Note: the PDK is modified. The flow below ran on IHP SG13G2 with a modified .lib file, in which the cells' delays, pin capacitances and power were randomly rescaled. The results are therefore not those of the original IHP SG13G2. The other PDK files (.lef, .gds, wire RC) are unchanged.

[src/rtl/pipe_id_ie_reg.sv]
// ID->IE pipeline register: captures decoded control, operands and register addresses,
// inserts bubbles on hazard flush or squashed ID, and counts flush bubbles (saturating).
module pipe_id_ie_reg #(
  parameter int DATA_W       = 32,
  parameter int BUBBLE_CNT_W = 16
) (
  input  logic                    clk_i,
  input  logic                    rst_ni,
  input  logic                    hold_i,
  input  logic                    flush_i,
  input  logic                    cnt_clr_i,
  input  logic                    valid_id_i,
  input  logic                    reg_write_id_i,
  input  logic                    mem_to_reg_id_i,
  input  logic                    mem_write_id_i,
  input  logic                    alu_src_id_i,
  input  logic                    reg_dst_id_i,
  input  logic [2:0]              alu_ctrl_id_i3,
  input  logic [DATA_W-1:0]       rd1_id_i,
  input  logic [DATA_W-1:0]       rd2_id_i,
  input  logic [DATA_W-1:0]       imm_id_i,
  input  logic [4:0]              rs_id_i5,
  input  logic [4:0]              rt_id_i5,
  input  logic [4:0]              rd_id_i5,
  output logic                    valid_ie_o,
  output logic                    reg_write_ie_o,
  output logic                    mem_to_reg_ie_o,
  output logic                    mem_write_ie_o,
  output logic                    alu_src_ie_o,
  output logic                    reg_dst_ie_o,
  output logic [2:0]              alu_ctrl_ie_o3,
  output logic [DATA_W-1:0]       rd1_ie_o,
  output logic [DATA_W-1:0]       rd2_ie_o,
  output logic [DATA_W-1:0]       imm_ie_o,
  output logic [4:0]              rs_ie_o5,
  output logic [4:0]              rt_ie_o5,
  output logic [4:0]              rd_ie_o5,
  output logic [4:0]              dst_reg_addr_ie_o5,
  output logic [BUBBLE_CNT_W-1:0] bubble_cnt_o
);

  typedef struct packed {
    logic              valid;
    logic              reg_write;
    logic              mem_to_reg;
    logic              mem_write;
    logic              alu_src;
    logic              reg_dst;
    logic [2:0]        alu_ctrl;
    logic [DATA_W-1:0] rd1;
    logic [DATA_W-1:0] rd2;
    logic [DATA_W-1:0] imm;
    logic [4:0]        rs;
    logic [4:0]        rt;
    logic [4:0]        rd;
  } stage_t;

  localparam logic [BUBBLE_CNT_W-1:0] CNT_MAX = '1;

  stage_t                  stage_q;
  stage_t                  stage_load;
  logic [BUBBLE_CNT_W-1:0] bubble_cnt_q;

  always_comb begin
    stage_load            = '0;
    stage_load.valid      = 1'b1;
    stage_load.reg_write  = reg_write_id_i;
    stage_load.mem_to_reg = mem_to_reg_id_i;
    stage_load.mem_write  = mem_write_id_i;
    stage_load.alu_src    = alu_src_id_i;
    stage_load.reg_dst    = reg_dst_id_i;
    stage_load.alu_ctrl   = alu_ctrl_id_i3;
    stage_load.rd1        = rd1_id_i;
    stage_load.rd2        = rd2_id_i;
    stage_load.imm        = imm_id_i;
    stage_load.rs         = rs_id_i5;
    stage_load.rt         = rt_id_i5;
    stage_load.rd         = rd_id_i5;
  end

  // A bubble is all zeros so that reg 0 addresses never match in the hazard unit.
  always_ff @(posedge clk_i or negedge rst_ni) begin
    if (!rst_ni) begin
      stage_q <= '0;
    end else if (!hold_i) begin
      if (flush_i || !valid_id_i) begin
        stage_q <= '0;
      end else begin
        stage_q <= stage_load;
      end
    end
  end

  always_ff @(posedge clk_i or negedge rst_ni) begin
    if (!rst_ni) begin
      bubble_cnt_q <= '0;
    end else if (cnt_clr_i) begin
      bubble_cnt_q <= '0;
    end else if (!hold_i && flush_i && (bubble_cnt_q != CNT_MAX)) begin
      bubble_cnt_q <= bubble_cnt_q + BUBBLE_CNT_W'(1);
    end
  end

  assign valid_ie_o         = stage_q.valid;
  assign reg_write_ie_o     = stage_q.reg_write;
  assign mem_to_reg_ie_o    = stage_q.mem_to_reg;
  assign mem_write_ie_o     = stage_q.mem_write;
  assign alu_src_ie_o       = stage_q.alu_src;
  assign reg_dst_ie_o       = stage_q.reg_dst;
  assign alu_ctrl_ie_o3     = stage_q.alu_ctrl;
  assign rd1_ie_o           = stage_q.rd1;
  assign rd2_ie_o           = stage_q.rd2;
  assign imm_ie_o           = stage_q.imm;
  assign rs_ie_o5           = stage_q.rs;
  assign rt_ie_o5           = stage_q.rt;
  assign rd_ie_o5           = stage_q.rd;
  assign dst_reg_addr_ie_o5 = stage_q.reg_dst ? stage_q.rd : stage_q.rt;
  assign bubble_cnt_o       = bubble_cnt_q;

endmodule
[config.mk]
export PLATFORM = ihp-sg13g2
export DESIGN_NAME = pipe_id_ie_reg
export DESIGN_NICKNAME = d
export VERILOG_FILES = /design/src/rtl/pipe_id_ie_reg.sv
export SDC_FILE = /design/constraint.sdc
export NUM_CORES = 1
export LEC_CHECK = 0
export BUFFER_PORTS_ARGS = -buffer_cell sg13g2_buf_4
export CAP_MARGIN = 15
export CORE_ASPECT_RATIO = 0.8
export CORE_MARGIN = 24
export CORE_UTILIZATION = 48
export DETAILED_ROUTE_END_ITERATION = 12
export LIB_FILES = /design/modified/sg13g2_stdcell_typ_1p20V_25C.lib
export PLACE_DENSITY = 0.79
export SLEW_MARGIN = 10
export SYNTH_ARGS = -nofsm -noshare
export SYNTH_HDL_FRONTEND = slang
export SYNTH_SLANG_ARGS = --single-unit
[constraint.sdc]
create_clock -name clk_i -period 1.66 [get_ports clk_i]
set_clock_uncertainty 0.2 [all_clocks]
set_input_delay 0.166 -clock clk_i [delete_from_list [all_inputs] [get_ports clk_i]]
set_output_delay 0.166 -clock clk_i [all_outputs]
set_load 0.05 [all_outputs]
[ihp-sg13g2_excerpts/config.mk]
# From ihp-sg13g2/config.mk (excerpt)
# The design's config.mk overrides what is set with ?=.
export DONT_USE_CELLS += \
sg13g2_lgcp_1 \
sg13g2_sighold \
sg13g2_slgcp_1 \
sg13g2_dfrbp_2
export IO_PLACER_V ?= Metal2
export IO_PLACER_H ?= Metal3
export CORE_MARGIN ?= 17.5
export PLACE_DENSITY ?= 0.65
export MIN_ROUTING_LAYER    ?= Metal2
export MAX_ROUTING_LAYER    ?= Metal5
[ihp-sg13g2_excerpts/tech.lef]
# From ihp-sg13g2/lef/sg13g2_tech.lef (excerpt)
LAYER Metal2
  TYPE ROUTING ;
  DIRECTION VERTICAL ;
  PITCH 0.48 ;
  WIDTH 0.20 ;
END Metal2
LAYER Metal3
  TYPE ROUTING ;
  DIRECTION HORIZONTAL ;
  PITCH 0.42 ;
  WIDTH 0.20 ;
END Metal3
LAYER Metal4
  TYPE ROUTING ;
  DIRECTION VERTICAL ;
  PITCH 0.48 ;
  WIDTH 0.20 ;
END Metal4
LAYER Metal5
  TYPE ROUTING ;
  DIRECTION HORIZONTAL ;
  PITCH 0.42 ;
  WIDTH 0.20 ;
END Metal5
# From ihp-sg13g2/lef/sg13g2_stdcell.lef (excerpt)
SITE CoreSite
  CLASS CORE ;
  SIZE 0.48 BY 3.78 ;
END CoreSite
[ihp-sg13g2_excerpts/setRC.tcl]
# From ihp-sg13g2/setRC.tcl (excerpt)
# Resistance in kohm and capacitance in pF, per um of wire. Final timing uses extracted values instead.
set_layer_rc -layer Metal2 -resistance 2.53519E-03 -capacitance 1.69121E-04
set_layer_rc -layer Metal3 -resistance 1.54329E-03 -capacitance 1.82832E-04
set_layer_rc -layer Metal4 -resistance 6.31424E-04 -capacitance 1.66454E-04
set_layer_rc -layer Metal5 -resistance 6.84051E-04 -capacitance 8.57431E-05
set_wire_rc -signal -resistance 2.07259E-03 -capacitance 1.73072E-04
set_wire_rc -clock -resistance 2.48603E-03 -capacitance 1.44812E-04
[ihp-sg13g2_excerpts/modified/cells.lib]
/* Modified .lib (not the original IHP SG13G2 values) */
/* Excerpt of the modified library that the flow read. Cells: for some kinds of gate, the type with
   the most instances after synthesis (run 1). Some cells of the worst setup path after synthesis
   (run 1) are included. Some of that path's arcs have their delay table, with only the index points
   near the path's slews and loads. Where several tables fit an arc's edges, the slowest sets its
   delay; tables that set no delay on this path are left out. The other tables are samples, cut to
   their first index points. Everything else is left out. */
/* /design/modified/sg13g2_stdcell_typ_1p20V_25C.lib (modified) */
library (sg13g2_stdcell_typ_1p20V_25C) {
  delay_model : table_lookup;
  capacitive_load_unit (1,pf);
  leakage_power_unit : "1pW";
  time_unit : "1ns";
  voltage_unit : "1V";
  nom_voltage : 1.2;
  power_lut_template (POWER_7x7ds1) {
    variable_1 : input_transition_time;
    variable_2 : total_output_net_capacitance;
  }
  lu_table_template (TIMING_DELAY_7x7ds1) {
    variable_1 : input_net_transition;
    variable_2 : total_output_net_capacitance;
  }
  power_lut_template (passive_POWER_7x1ds1) {
    variable_1 : input_transition_time;
  }
  cell (sg13g2_a22oi_1) {
    area : 10.8486;
    cell_leakage_power : 74.9871;
    pin (Y) {
      direction : "output";
      function : "!((A1*A2)+(B1*B2))";
      max_capacitance : 0.3;
      timing () {
        related_pin : "A1";
        timing_sense : negative_unate;
        timing_type : combinational;
        cell_rise (TIMING_DELAY_7x7ds1) {
          index_1 ("0.0186, 0.0966, 0.174");
          index_2 ("0.001, 0.0234, 0.039");
          values ( \
            "0.0621866, 0.213382, 0.317102", \
            "0.0943322, 0.251684, 0.355833", \
            "0.113448, 0.283566, 0.388646" \
          );
        }
      }
      internal_power () {
        related_pin : "B2";
        rise_power (POWER_7x7ds1) {
          index_1 ("0.0186, 0.0966");
          index_2 ("0.001, 0.0234");
          values ( \
            "0.00222541, 0.00243555", \
            "0.00199767, 0.00224109" \
          );
        }
      }
    }
    pin (A1) {
      direction : "input";
      capacitance : 0.00319672;
    }
    pin (A2) {
      direction : "input";
      capacitance : 0.00318856;
    }
    pin (B1) {
      direction : "input";
      capacitance : 0.00312901;
    }
    pin (B2) {
      direction : "input";
      capacitance : 0.00310585;
    }
  }
  cell (sg13g2_and4_1) {
    area : 14.5152;
    cell_leakage_power : 88.1072;
    pin (X) {
      direction : "output";
      function : "(A*B*C*D)";
      max_capacitance : 0.3;
      timing () {
        related_pin : "A";
        timing_sense : positive_unate;
        timing_type : combinational;
        cell_rise (TIMING_DELAY_7x7ds1) {
          index_1 ("0.0186, 0.0966, 0.174");
          index_2 ("0.001, 0.0234, 0.039");
          values ( \
            "0.109232, 0.188784, 0.232529", \
            "0.138106, 0.218316, 0.261984", \
            "0.161688, 0.242779, 0.286738" \
          );
        }
      }
    }
    pin (A) {
      direction : "input";
      capacitance : 0.0020854;
    }
    pin (B) {
      direction : "input";
      capacitance : 0.0021963;
    }
    pin (C) {
      direction : "input";
      capacitance : 0.00219225;
    }
    pin (D) {
      direction : "input";
      capacitance : 0.00219925;
    }
  }
  cell (sg13g2_buf_1) {
    area : 7.2576;
    cell_leakage_power : 61.7775;
    pin (X) {
      direction : "output";
      function : "A";
      max_capacitance : 0.3;
      timing () {
        related_pin : "A";
        timing_sense : positive_unate;
        timing_type : combinational;
        cell_rise (TIMING_DELAY_7x7ds1) {
          index_1 ("0.0186, 0.0966, 0.174");
          index_2 ("0.001, 0.0234, 0.039");
          values ( \
            "0.055665, 0.129153, 0.177958", \
            "0.0929312, 0.167135, 0.21602", \
            "0.116243, 0.191272, 0.240064" \
          );
        }
      }
    }
    pin (A) {
      direction : "input";
      capacitance : 0.00210495;
    }
  }
  cell (sg13g2_dfrbpq_1) {
    area : 48.9888;
    cell_leakage_power : 331.835;
    pin (Q) {
      direction : "output";
      function : "IQ";
      max_capacitance : 0.3;
      timing () {
        related_pin : "CLK";
        timing_sense : non_unate;
        timing_type : rising_edge;
        cell_rise (TIMING_DELAY_7x7ds1) {
          index_1 ("0.0186, 0.0966");
          index_2 ("0.039, 0.0648, 0.108");
          values ( \
            "0.368172, 0.468071, 0.634235", \
            "0.421356, 0.520758, 0.687031" \
          );
        }
      }
    }
    pin (CLK) {
      direction : "input";
      capacitance : 0.00243732;
      internal_power () {
        rise_power (passive_POWER_7x1ds1) {
          index_1 ("0.0186, 0.0966, 0.174");
          values ( \
            "0.00883744, 0.0085284, 0.00854952" \
          );
        }
      }
    }
    pin (D) {
      direction : "input";
      capacitance : 0.00124927;
    }
    pin (RESET_B) {
      direction : "input";
      capacitance : 0.00447626;
    }
    ff (IQ,IQN) {
      clear : "RESET_B'";
      clocked_on : "CLK";
      next_state : "D";
    }
  }
  cell (sg13g2_inv_1) {
    area : 5.4432;
    cell_leakage_power : 35.9118;
    pin (Y) {
      direction : "output";
      function : "!(A)";
      max_capacitance : 0.3;
      timing () {
        related_pin : "A";
        timing_sense : negative_unate;
        timing_type : combinational;
        cell_rise (TIMING_DELAY_7x7ds1) {
          index_1 ("0.0186, 0.0966");
          index_2 ("0.001, 0.0234, 0.039");
          values ( \
            "0.0189195, 0.0781051, 0.117886", \
            "0.0366467, 0.117189, 0.158555" \
          );
        }
      }
      internal_power () {
        related_pin : "A";
        rise_power (POWER_7x7ds1) {
          index_1 ("0.0186, 0.0966, 0.174");
          index_2 ("0.001, 0.0234");
          values ( \
            "0.00176131, 0.00226493", \
            "0.00176079, 0.00198459", \
            "0.00197362, 0.00191997" \
          );
        }
      }
    }
    pin (A) {
      direction : "input";
      capacitance : 0.0029248;
    }
  }
  cell (sg13g2_mux2_1) {
    area : 18.144;
    cell_leakage_power : 209.388;
    pin (X) {
      direction : "output";
      function : "(!S*A0)+(S*A1)";
      max_capacitance : 0.3;
      timing () {
        related_pin : "S";
        timing_sense : negative_unate;
        timing_type : combinational;
        when : "(A0 * !A1)";
        cell_fall (TIMING_DELAY_7x7ds1) {
          index_1 ("0.0966, 0.174, 0.3294");
          index_2 ("0.001, 0.0234, 0.039");
          values ( \
            "0.247668, 0.342716, 0.394914", \
            "0.278303, 0.37318, 0.425593", \
            "0.322246, 0.417259, 0.469528" \
          );
        }
      }
    }
    pin (A0) {
      direction : "input";
      capacitance : 0.00230786;
    }
    pin (A1) {
      direction : "input";
      capacitance : 0.00239423;
    }
    pin (S) {
      direction : "input";
      capacitance : 0.00419176;
    }
  }
  cell (sg13g2_nand4_1) {
    area : 10.8864;
    cell_leakage_power : 60.4374;
    pin (Y) {
      direction : "output";
      function : "!(A*B*C*D)";
      max_capacitance : 0.3;
      timing () {
        related_pin : "B";
        timing_sense : negative_unate;
        timing_type : combinational;
        cell_fall (TIMING_DELAY_7x7ds1) {
          index_1 ("0.3294, 0.6408");
          index_2 ("0.001, 0.0234, 0.039");
          values ( \
            "0.164915, 0.42552, 0.575169", \
            "0.208395, 0.53185, 0.699116" \
          );
        }
      }
    }
    pin (A) {
      direction : "input";
      capacitance : 0.0027849;
    }
    pin (B) {
      direction : "input";
      capacitance : 0.00292003;
    }
    pin (C) {
      direction : "input";
      capacitance : 0.0029382;
    }
    pin (D) {
      direction : "input";
      capacitance : 0.00290936;
    }
  }
  cell (sg13g2_nor2_1) {
    area : 7.2576;
    cell_leakage_power : 48.9249;
    pin (Y) {
      direction : "output";
      function : "!(A+B)";
      max_capacitance : 0.3;
    }
    pin (A) {
      direction : "input";
      capacitance : 0.00294946;
    }
    pin (B) {
      direction : "input";
      capacitance : 0.00283149;
    }
  }
  cell (sg13g2_nor4_1) {
    area : 10.8864;
    pin (Y) {
      direction : "output";
      function : "!(A+B+C+D)";
      max_capacitance : 0.3;
      timing () {
        related_pin : "C";
        timing_sense : negative_unate;
        timing_type : combinational;
        cell_rise (TIMING_DELAY_7x7ds1) {
          index_1 ("0.3294, 0.6408");
          index_2 ("0.001, 0.0234");
          values ( \
            "0.169794, 0.482813", \
            "0.204374, 0.575533" \
          );
        }
      }
    }
    pin (A) {
      direction : "input";
      capacitance : 0.00289715;
    }
    pin (B) {
      direction : "input";
      capacitance : 0.00291291;
    }
    pin (C) {
      direction : "input";
      capacitance : 0.00288316;
    }
    pin (D) {
      direction : "input";
      capacitance : 0.00274761;
    }
  }
  cell (sg13g2_o21ai_1) {
    area : 9.072;
    cell_leakage_power : 65.8528;
    pin (Y) {
      direction : "output";
      function : "!((A1+A2)*B1)";
      max_capacitance : 0.3;
      timing () {
        related_pin : "A1";
        timing_sense : negative_unate;
        timing_type : combinational;
        cell_rise (TIMING_DELAY_7x7ds1) {
          index_1 ("0.0186, 0.0966, 0.174");
          index_2 ("0.001, 0.0234");
          values ( \
            "0.0561469, 0.187847", \
            "0.0800926, 0.215067", \
            "0.0956626, 0.238363" \
          );
        }
      }
    }
    pin (A1) {
      direction : "input";
      capacitance : 0.00367499;
    }
    pin (A2) {
      direction : "input";
      capacitance : 0.00364125;
    }
    pin (B1) {
      direction : "input";
      capacitance : 0.0034985;
    }
  }
  cell (sg13g2_or2_1) {
    area : 9.072;
    cell_leakage_power : 81.5754;
    pin (X) {
      direction : "output";
      function : "(A+B)";
      max_capacitance : 0.3;
      timing () {
        related_pin : "A";
        timing_sense : positive_unate;
        timing_type : combinational;
        cell_rise (TIMING_DELAY_7x7ds1) {
          index_1 ("0.0186, 0.0966");
          index_2 ("0.001, 0.0234");
          values ( \
            "0.0614397, 0.133352", \
            "0.101948, 0.174431" \
          );
        }
      }
    }
    pin (A) {
      direction : "input";
      capacitance : 0.0017775;
    }
    pin (B) {
      direction : "input";
      capacitance : 0.00165393;
    }
  }
}
# results with the modified .lib
Word level (Yosys, flattened, before mapping)
Cells that the tools add are included.
{"block": "classes", "n_eq_ne": 1, "n_addsub": 1, "reduce_logical": 6, "muxes": 4}
{"operator": "$mux 120", "count": 1}
{"operator": "$mux 16", "count": 2}
{"operator": "$add 16x1->16 const B", "count": 1}
{"operator": "$ne 16x16->1 const B", "count": 1}
{"operator": "$mux 5", "count": 1}
{"operator": "$logic_and 1x1->1", "count": 2}
{"operator": "$logic_not 1->1", "count": 2}
{"operator": "$reduce_bool 2->1", "count": 1}
{"operator": "$logic_or 1x1->1", "count": 1}
{"block": "word_totals", "out_inout_bits": 141, "regBits": 136, "elab_cells": 26, "input_bits": 125}

Longest topological paths before layout
Gate-level depths: netlist (run 1).
{"block": "depth", "depth_word": 5, "mapped_depth": 6, "mapped_depth_nobuf": 4}

Least setup slack after synthesis (run 1)
OpenSTA, ideal clock, no wires.
{"block": "synth_path", "path_kind": "register to register", "startpoint": "register bubble_cnt_q[8], in the netlist bubble_cnt_o[8]", "endpoint": "register bubble_cnt_q[14], in the netlist bubble_cnt_o[14]", "arrival_ns": 1.419, "required_time_ns": 1.283, "path_stages_with_launch": 4, "path_slack_ns": -0.136, "path_cell_list": "dfrbpq_1 -> nand4_1 -> nor4_1 -> mux2_1"}
{"block": "synth_between", "elab_chain_cells": 3, "word_cells_on_any_way": 6, "classes_between": "add/sub (1); eq/ne (1); mux (2); reduce/logical (2)"}
{"element": "start, declared", "line": "62", "text": "logic [BUBBLE_CNT_W-1:0] bubble_cnt_q;"}
{"element": "start signal, assigned", "line": "100", "text": "bubble_cnt_q <= bubble_cnt_q + BUBBLE_CNT_W'(1);"}
{"element": "$add 16x1->16 or $ne 16x16->1 (tied branches)", "line": "100, 99"}
{"element": "$mux 16 or $logic_and 1x1->1 (tied branches)", "line": "99", "text": "end else if (!hold_i && flush_i && (bubble_cnt_q != CNT_MAX)) begin"}
{"element": "$mux 16 or $reduce_bool 2->1 (tied branches)"}
Parallel ways exist; a longest one is shown, timed or not. The select of a mux whose other input is x is not followed.
A chain may end at the register's enable or synchronous reset.

Final worst setup path (run 1)
{"block": "layout_path", "startpoint": "register bubble_cnt_q[8], in the netlist bubble_cnt_o[8]", "endpoint": "register bubble_cnt_q[0], in the netlist bubble_cnt_o[0]"}
{"block": "layout_between", "elab_chain_cells": 3}
{"element": "$ne 16x16->1", "line": "99"}
{"element": "$logic_and 1x1->1", "line": "99"}
{"element": "$reduce_bool 2->1 (no source line)"}
Every way passes these cells.

The excerpt's cells in the synthesized netlist (run 1)
{"cell": "dfrbpq_1", "count": 136, "area_um2": 6662.5}
{"cell": "inv_1", "count": 125, "area_um2": 680.4}
{"cell": "a22oi_1", "count": 119, "area_um2": 1291.0}
{"cell": "buf_1", "count": 29, "area_um2": 210.5}
{"cell": "nor2_1", "count": 12, "area_um2": 87.1}
{"cell": "mux2_1", "count": 11, "area_um2": 199.6}
{"cell": "nand4_1", "count": 7, "area_um2": 76.2}
{"cell": "nor4_1", "count": 5, "area_um2": 54.4}
{"cell": "and4_1", "count": 2, "area_um2": 29.0}
{"cell": "o21ai_1", "count": 1, "area_um2": 9.1}
{"cell": "or2_1", "count": 1, "area_um2": 9.1}
{"cell": "other types (12)", "count": 45, "area_um2": 444.5}
{"cell": "total", "count": 493, "area_um2": 9753.3}

Worst setup path after synthesis (run 1), arc by arc
OpenSTA, ideal clock, no wires.
{"block": "synth_path_start", "path_kind": "register to register", "launch_clk_at_ns": 0.0000}
{"cell": "dfrbpq_1", "arc": "CLK to Q", "edge_in_out": "rise to rise", "input_slew_ns": 0.0000, "load_pF": 0.0642, "cell_delay_ns": 0.4531, "t_out_ns": 0.4531}
{"cell": "nand4_1", "arc": "B to Y", "edge_in_out": "rise to fall", "input_slew_ns": 0.3706, "load_pF": 0.0253, "cell_delay_ns": 0.4584, "t_out_ns": 0.9116}
{"cell": "nor4_1", "arc": "C to Y", "edge_in_out": "fall to rise", "input_slew_ns": 0.4038, "load_pF": 0.0042, "cell_delay_ns": 0.2252, "t_out_ns": 1.1368}
{"cell": "mux2_1", "arc": "S to X", "edge_in_out": "rise to fall", "input_slew_ns": 0.1855, "load_pF": 0.0013, "cell_delay_ns": 0.2826, "t_out_ns": 1.4194}
{"block": "synth_capture", "arrival_ns": 1.4194, "required_time_ns": 1.2830, "path_slack_ns": -0.1364}

# results with the modified .lib
==> flow_summary.yaml, run 1 <==
outcome:
  status: "finished, violations left"
  violations: "fanout limit"
synth:
  syn_inst: 493
  syn_area_um2: 9760
  syn_nets: 618
  syn_avg_cell_area_um2: 19.8
  synth_top_area_share_pct: 68.3
  synth-main-ff-cell: "dfrbpq_1"
  synth_area_leaders: "dfrbpq_1 68%, a22oi_1 13%, inv_1 7.0%"
  synth_commonest_cells: "136 x dfrbpq_1, 125 x inv_1, 119 x a22oi_1, 29 x buf_1, 12 x nor2_1"
  ys_seq_area_share_pct: 68.3
  synth_top_cell_by_area: "dfrbpq_1"
  yosys.cell_count.top_type: "dfrbpq_1"
  ys_ff_latch: 136
  synth-warning-count: 1
  synth_cell_types: 23
drt:
  detail_route.vias_per_cell: 6.27
  routed_wl_um: 37500
  firstDrtPassIters: 4
  drtIter0Drc: 449
  drc: 0
  drtAntennaViolNets: 0
  post_drt_wl_per_cell_um: 37.4
  vias: 6281
timing:
  fmax_ghz: 0.620
  min_period_over_period_pct: 97.2
  fin_crit_ns: 1.61
  slew_headroom_pct: 88.2
  hold_violations: 0
  setup_violations: 0
  tns_ns: 0
  drv_slew: 0
  worst_slew_pin_slew_ns: 0.296
  drv_fanout: 1
grt:
  grtUsageTotal_pct: 13.5
  grt_pass1_wl_um: 53600
  grt_max_degree: 17
  overflow: 0
  first_global_vias: 6241
  antenna_found_initial: 0
floorplanning:
  die_height_um: 176
  start_util_pct: 49.1
  core_um2: 19900
  tap_cells: 0
  ios: 266
  die_w_um: 207
  die_area_um2: 36400
  fp-row-count: 33
clocking:
  clockRootBuffer: "buf_8"
  clkSlewWorstSetupHoldPaths_ns: 0.03
  clock_sinks: 136
  clk-insertion-delay-late_ns: 0.40
  cts_tree: "done"
  cts_buffer_depth: 3
  ctsHtreeMaxLevel: 5
  numCtsBuffers: 49
critical_path:
  cp-end-kind: "flip-flop"
  critPathRequiredTime_ns: 1.67
  rr_endpoint: "bubble_cnt_o[0]"
  crit_type: "flip-flop to flip-flop"
  r2r_setup_slack_ns: 0.05
  cp-start-kind: "flip-flop"
  crit_path_max_fanout: 6
  r2r_start: "bubble_cnt_o[8]"
  arrival_ns: 1.62
  reg2reg_depth: 6
flow_run:
  max-cap-violations: 0
finish:
  antennaDiodeCount: 0
  final_cells: 1002
  drive_gt1_share_pct: 35.4
  design_area_um2: 17800
  syn2layout_area_growth_pct: 82.6
  nets: 1119
pwr:
  pwr_density_cell_nw_per_um2: 462
  p_leak_nw: 238
  ir_drop_uv: 7250
min_path:
  holdPathStages: 5
  hp-class: "primary input to flip-flop"
  min_to: "bubble_cnt_o[4]"
  min_from: "hold_i"
placement:
  dp_hpwl_um: 23100
  port_buffers: 265
  dp.cells: 815
  dpl_cell_area_um2: 14100
  gp_congestion: 0.608
-- state kept, by name, summed over array words and instances (netlist names), 3 cells and up --
register,count
bubble_cnt_o,16
alu_ctrl_ie_o3,3
imm_ie_o,32
rd_ie_o5,5
rt_ie_o5,5
rs_ie_o5,5
rd2_ie_o,32
rd1_ie_o,32
-- cells in the final DEF, fill, tap and decap left out, types with 2 or more instances in the layout --
master / n
a21o_1: 2
a21oi_1: 9
a22oi_1: 119
and4_1: 2
buf_1: 76
buf_16: 16
buf_2: 18
buf_4: 266
buf_8: 37
dfrbpq_1: 124
dfrbpq_2: 12
dlygate4sd3_1: 127
inv_1: 125
mux2_1: 11
nand2_1: 5
nand3_1: 3
nand4_1: 7
nor2_1: 12
nor2b_1: 9
nor3_1: 8
nor4_1: 4
nor4_2: 3
-- per-stage QoR --
step	utilization [%]	setup slack [ns]	total power, mW	hold WS (ns)
after CTS	89.5	0.0460	8.10	0.00680
after global routing	89.6	-0.0347	8.44	0.0420
final	89.6	0.0467	8.23	0.0370
after detailed placement	71.0	0.103	4.62	0.175
after global placement	71.0	0.142	4.60	0.170
after floorplan	-	0.0178	4.19	0.0974
-- worst max-delay path, cell delays in order (launching register included) --
cell,delay (ns)
dfrbpq_2,0.30
nand4_1,0.16
buf_1,0.21
nor4_2,0.17
buf_2,0.16
a21oi_1,0.10
nor3_1,0.12
-- per-layer routing --
layer   wire length [um]  GRT usage (%)  vias up
Metal1                 -              -     2801
Metal2             19700           35.7     3139
Metal3             15400           19.3      335
Metal4              2340          0.760        6
Metal5                47              0        -
-- report_power, final --
group | internal [mW] | total [mW] | switching [mW]
combinational | 0.416 | 1.02 | 0.601
sequential | 3.71 | 3.79 | 0.0795
clock | 2.22 | 3.42 | 1.20
-- kinds of logic after synthesis --
| group | share of synthesized area [%] |
|---|---|
| flip-flops | 68.3 |
| multiplexers | 2.05 |
| AND/OR/NAND/NOR | 5.90 |
| buffers and inverters | 9.32 |
| AO/OA/AOI/OAI | 14.4 |
-- area by class of cell --
class / count / area (um^2)
timing repair buffer: 481 / 6660
sequential: 136 / 6680
fill: 455 / 2060
inverter: 125 / 680
multi-input combinational: 201 / 2200
clock buffer: 59 / 1590
-- how the worst max path moves through the flow --
stage                    start  slack, ns               endpoint  depth (start not counted)
3_5_place_dp   bubble_cnt_o[0]       0.10        bubble_cnt_o[9]                          4
5_1_grt        bubble_cnt_o[8]      -0.03        bubble_cnt_o[2]                          6
2_1_floorplan  bubble_cnt_o[0]       0.02        bubble_cnt_o[8]                          5
3_3_place_gp   bubble_cnt_o[0]       0.14        bubble_cnt_o[9]                          4
4_1_cts           reg_dst_ie_o       0.05  dst_reg_addr_ie_o5[2]                          2
6_report       bubble_cnt_o[8]       0.05        bubble_cnt_o[0]                          6
-- repair_timing --
item                                   CTS  global route
endpoints found under the hold margin  131             0
hold buffers                           127             0
setup endpoints to repair                0             7
gates resized for setup                  0             4
setup buffers                            0             1
Power figures use the tool's default switching activity.
==> run 2: changes to the inputs <==
--- a/config.mk
+++ b/config.mk
@@ -9,10 +9,10 @@
 export CAP_MARGIN = 15
 export CORE_ASPECT_RATIO = 0.8
 export CORE_MARGIN = 24
-export CORE_UTILIZATION = 48
+export CORE_UTILIZATION = 45
 export DETAILED_ROUTE_END_ITERATION = 12
 export LIB_FILES = /design/modified/sg13g2_stdcell_typ_1p20V_25C.lib
-export PLACE_DENSITY = 0.79
+export PLACE_DENSITY = 0.74
 export SLEW_MARGIN = 10
 export SYNTH_ARGS = -nofsm -noshare
 export SYNTH_HDL_FRONTEND = slang
# results with the modified .lib
==> flow_summary.yaml, run 2 (synthesized netlist as in run 1, its figures left out) <==
critical_path:
  cp-end-kind: "flip-flop"
  cp-start-kind: "flip-flop"
  crit_path_max_fanout: 5
  critPathRequiredTime_ns: 1.68
  crit_type: "flip-flop to flip-flop"
  arrival_ns: 1.61
placement:
  gp_congestion: 0.619
  dp_hpwl_um: 22600
  dpl_cell_area_um2: 14100
  port_buffers: 265
  dp.cells: 809
timing:
  setup_violations: 0
  drv_fanout: 1
  fmax_ghz: 0.629
  min_period_over_period_pct: 95.8
  tns_ns: 0
  rsz0062_at_grt: "no"
  slew_headroom_pct: 88.8
  worst_slew_pin_slew_ns: 0.281
  fin_crit_ns: 1.59
  drv_slew: 0
  hold_violations: 0
pwr:
  ir_drop_uv: 5460
  pwr_density_cell_nw_per_um2: 459
  p_leak_nw: 292
grt:
  overflow: 0
  first_global_vias: 6027
  antenna_found_initial: 0
  grt_pass1_wl_um: 51000
  grtUsageTotal_pct: 12.2
  grt_max_degree: 17
clocking:
  cts_tree: "done"
  ctsHtreeMaxLevel: 5
  cts_buffer_depth: 3
  clock_sinks: 136
  clkSlewWorstSetupHoldPaths_ns: 0.03
  numCtsBuffers: 49
  clockRootBuffer: "buf_8"
  clk-insertion-delay-late_ns: 0.40
flow_run:
  max-cap-violations: 0
min_path:
  hp-class: "primary input to flip-flop"
finish:
  antennaDiodeCount: 0
  final_common_cell: "buf_4"
  multi_input_area_um2: 2190
  fillers: 619
  final_cells: 1002
  regArea_um2: 6680
  syn2layout_area_growth_pct: 82.8
  design_area_um2: 17800
  drive_gt1_share_pct: 35.6
  nets: 1119
  finish.utilization_pct: 84.6
  final_cell_mix: "266 x buf_4, 130 x dlygate4sd3_1, 125 x inv_1, 124 x dfrbpq_1, 119 x a22oi_1"
drt:
  drtAntennaViolNets: 0
  wl_metal4_um: 1350
  drtIter0Drc: 326
  wl_metal3_um: 14500
  post_drt_wl_per_cell_um: 34.9
  top_layer: "Metal5"
  vias: 5901
  wl_metal2_um: 19100
  detail_route.vias_per_cell: 5.89
  drc: 0
  routed_wl_um: 35000
  firstDrtPassIters: 5
floorplanning:
  tap_cells: 0
  die_area_um2: 38200
  core_um2: 21100
  start_util_pct: 46.3
  fp-row-count: 34
  die_height_um: 180
  ios: 266
  die_w_um: 213
outcome:
  status: "finished, violations left"
  violations: "fanout limit"
run 2: final timing paths:
check / cells past startpoint / end / slack (ns) / start
worst max-delay path: 5 / bubble_cnt_o[0] / 0.07 / bubble_cnt_o[5]
worst min-delay path: 5 / bubble_cnt_o[0] / 0.03 / hold_i
worst max register to register: 5 / bubble_cnt_o[0] / 0.07 / bubble_cnt_o[5]
worst min register to register: 1 / bubble_cnt_o[5] / 0.21 / bubble_cnt_o[5]
max in group asynchronous: 5 / rd1_ie_o[28] / 0.38 / rst_ni
min in group asynchronous: 2 / bubble_cnt_o[9] / 0.26 / rst_ni
run 2: power by group:
group          total, mW  switching, mW  internal, mW
registers           3.78         0.0745          3.71
logic               1.01          0.587         0.420
clock network       3.39           1.17          2.22
run 2: layer usage:
layer / GRT usage [%] / up-vias
Metal5: 0 / -
Metal4: 0.615 / 4
Metal3: 17.6 / 199
Metal2: 32.8 / 2892
Metal1: - / 2806
run 2: final cells by class:
type                            count  share of cell area, %
Multi-Input combinational cell    201                   12.3
Sequential cell                   136                   37.5
Timing Repair Buffer              481                   37.5
Clock buffer                       59                   8.92
Inverter                          125                   3.81
run 2: metrics by stage:
step                      power [mW]  setup slack [ns]  hold slack [ns]
after floorplan                 4.19            0.0178           0.0974
after global placement          4.60             0.113            0.170
after detailed placement        4.62             0.108            0.173
after CTS                       8.10            0.0356          0.00816
after global routing            8.44            0.0146           0.0235
final                           8.18            0.0701           0.0253
run 2: critical path: stages (launching register included):
cell and delay (ns):
dfrbpq_2 0.28, nand3_1 0.18, buf_2 0.17, nor4_2 0.28, a21oi_1 0.17, nor3_1 0.12
run 2: repair_timing:
item | in CTS | in global routing
gates resized for setup | 0 | 2
hold buffers | 131 | 0
endpoints found under the setup margin | 0 | 7
setup buffers | 0 | 3
hold endpoints to repair | 129 | 0
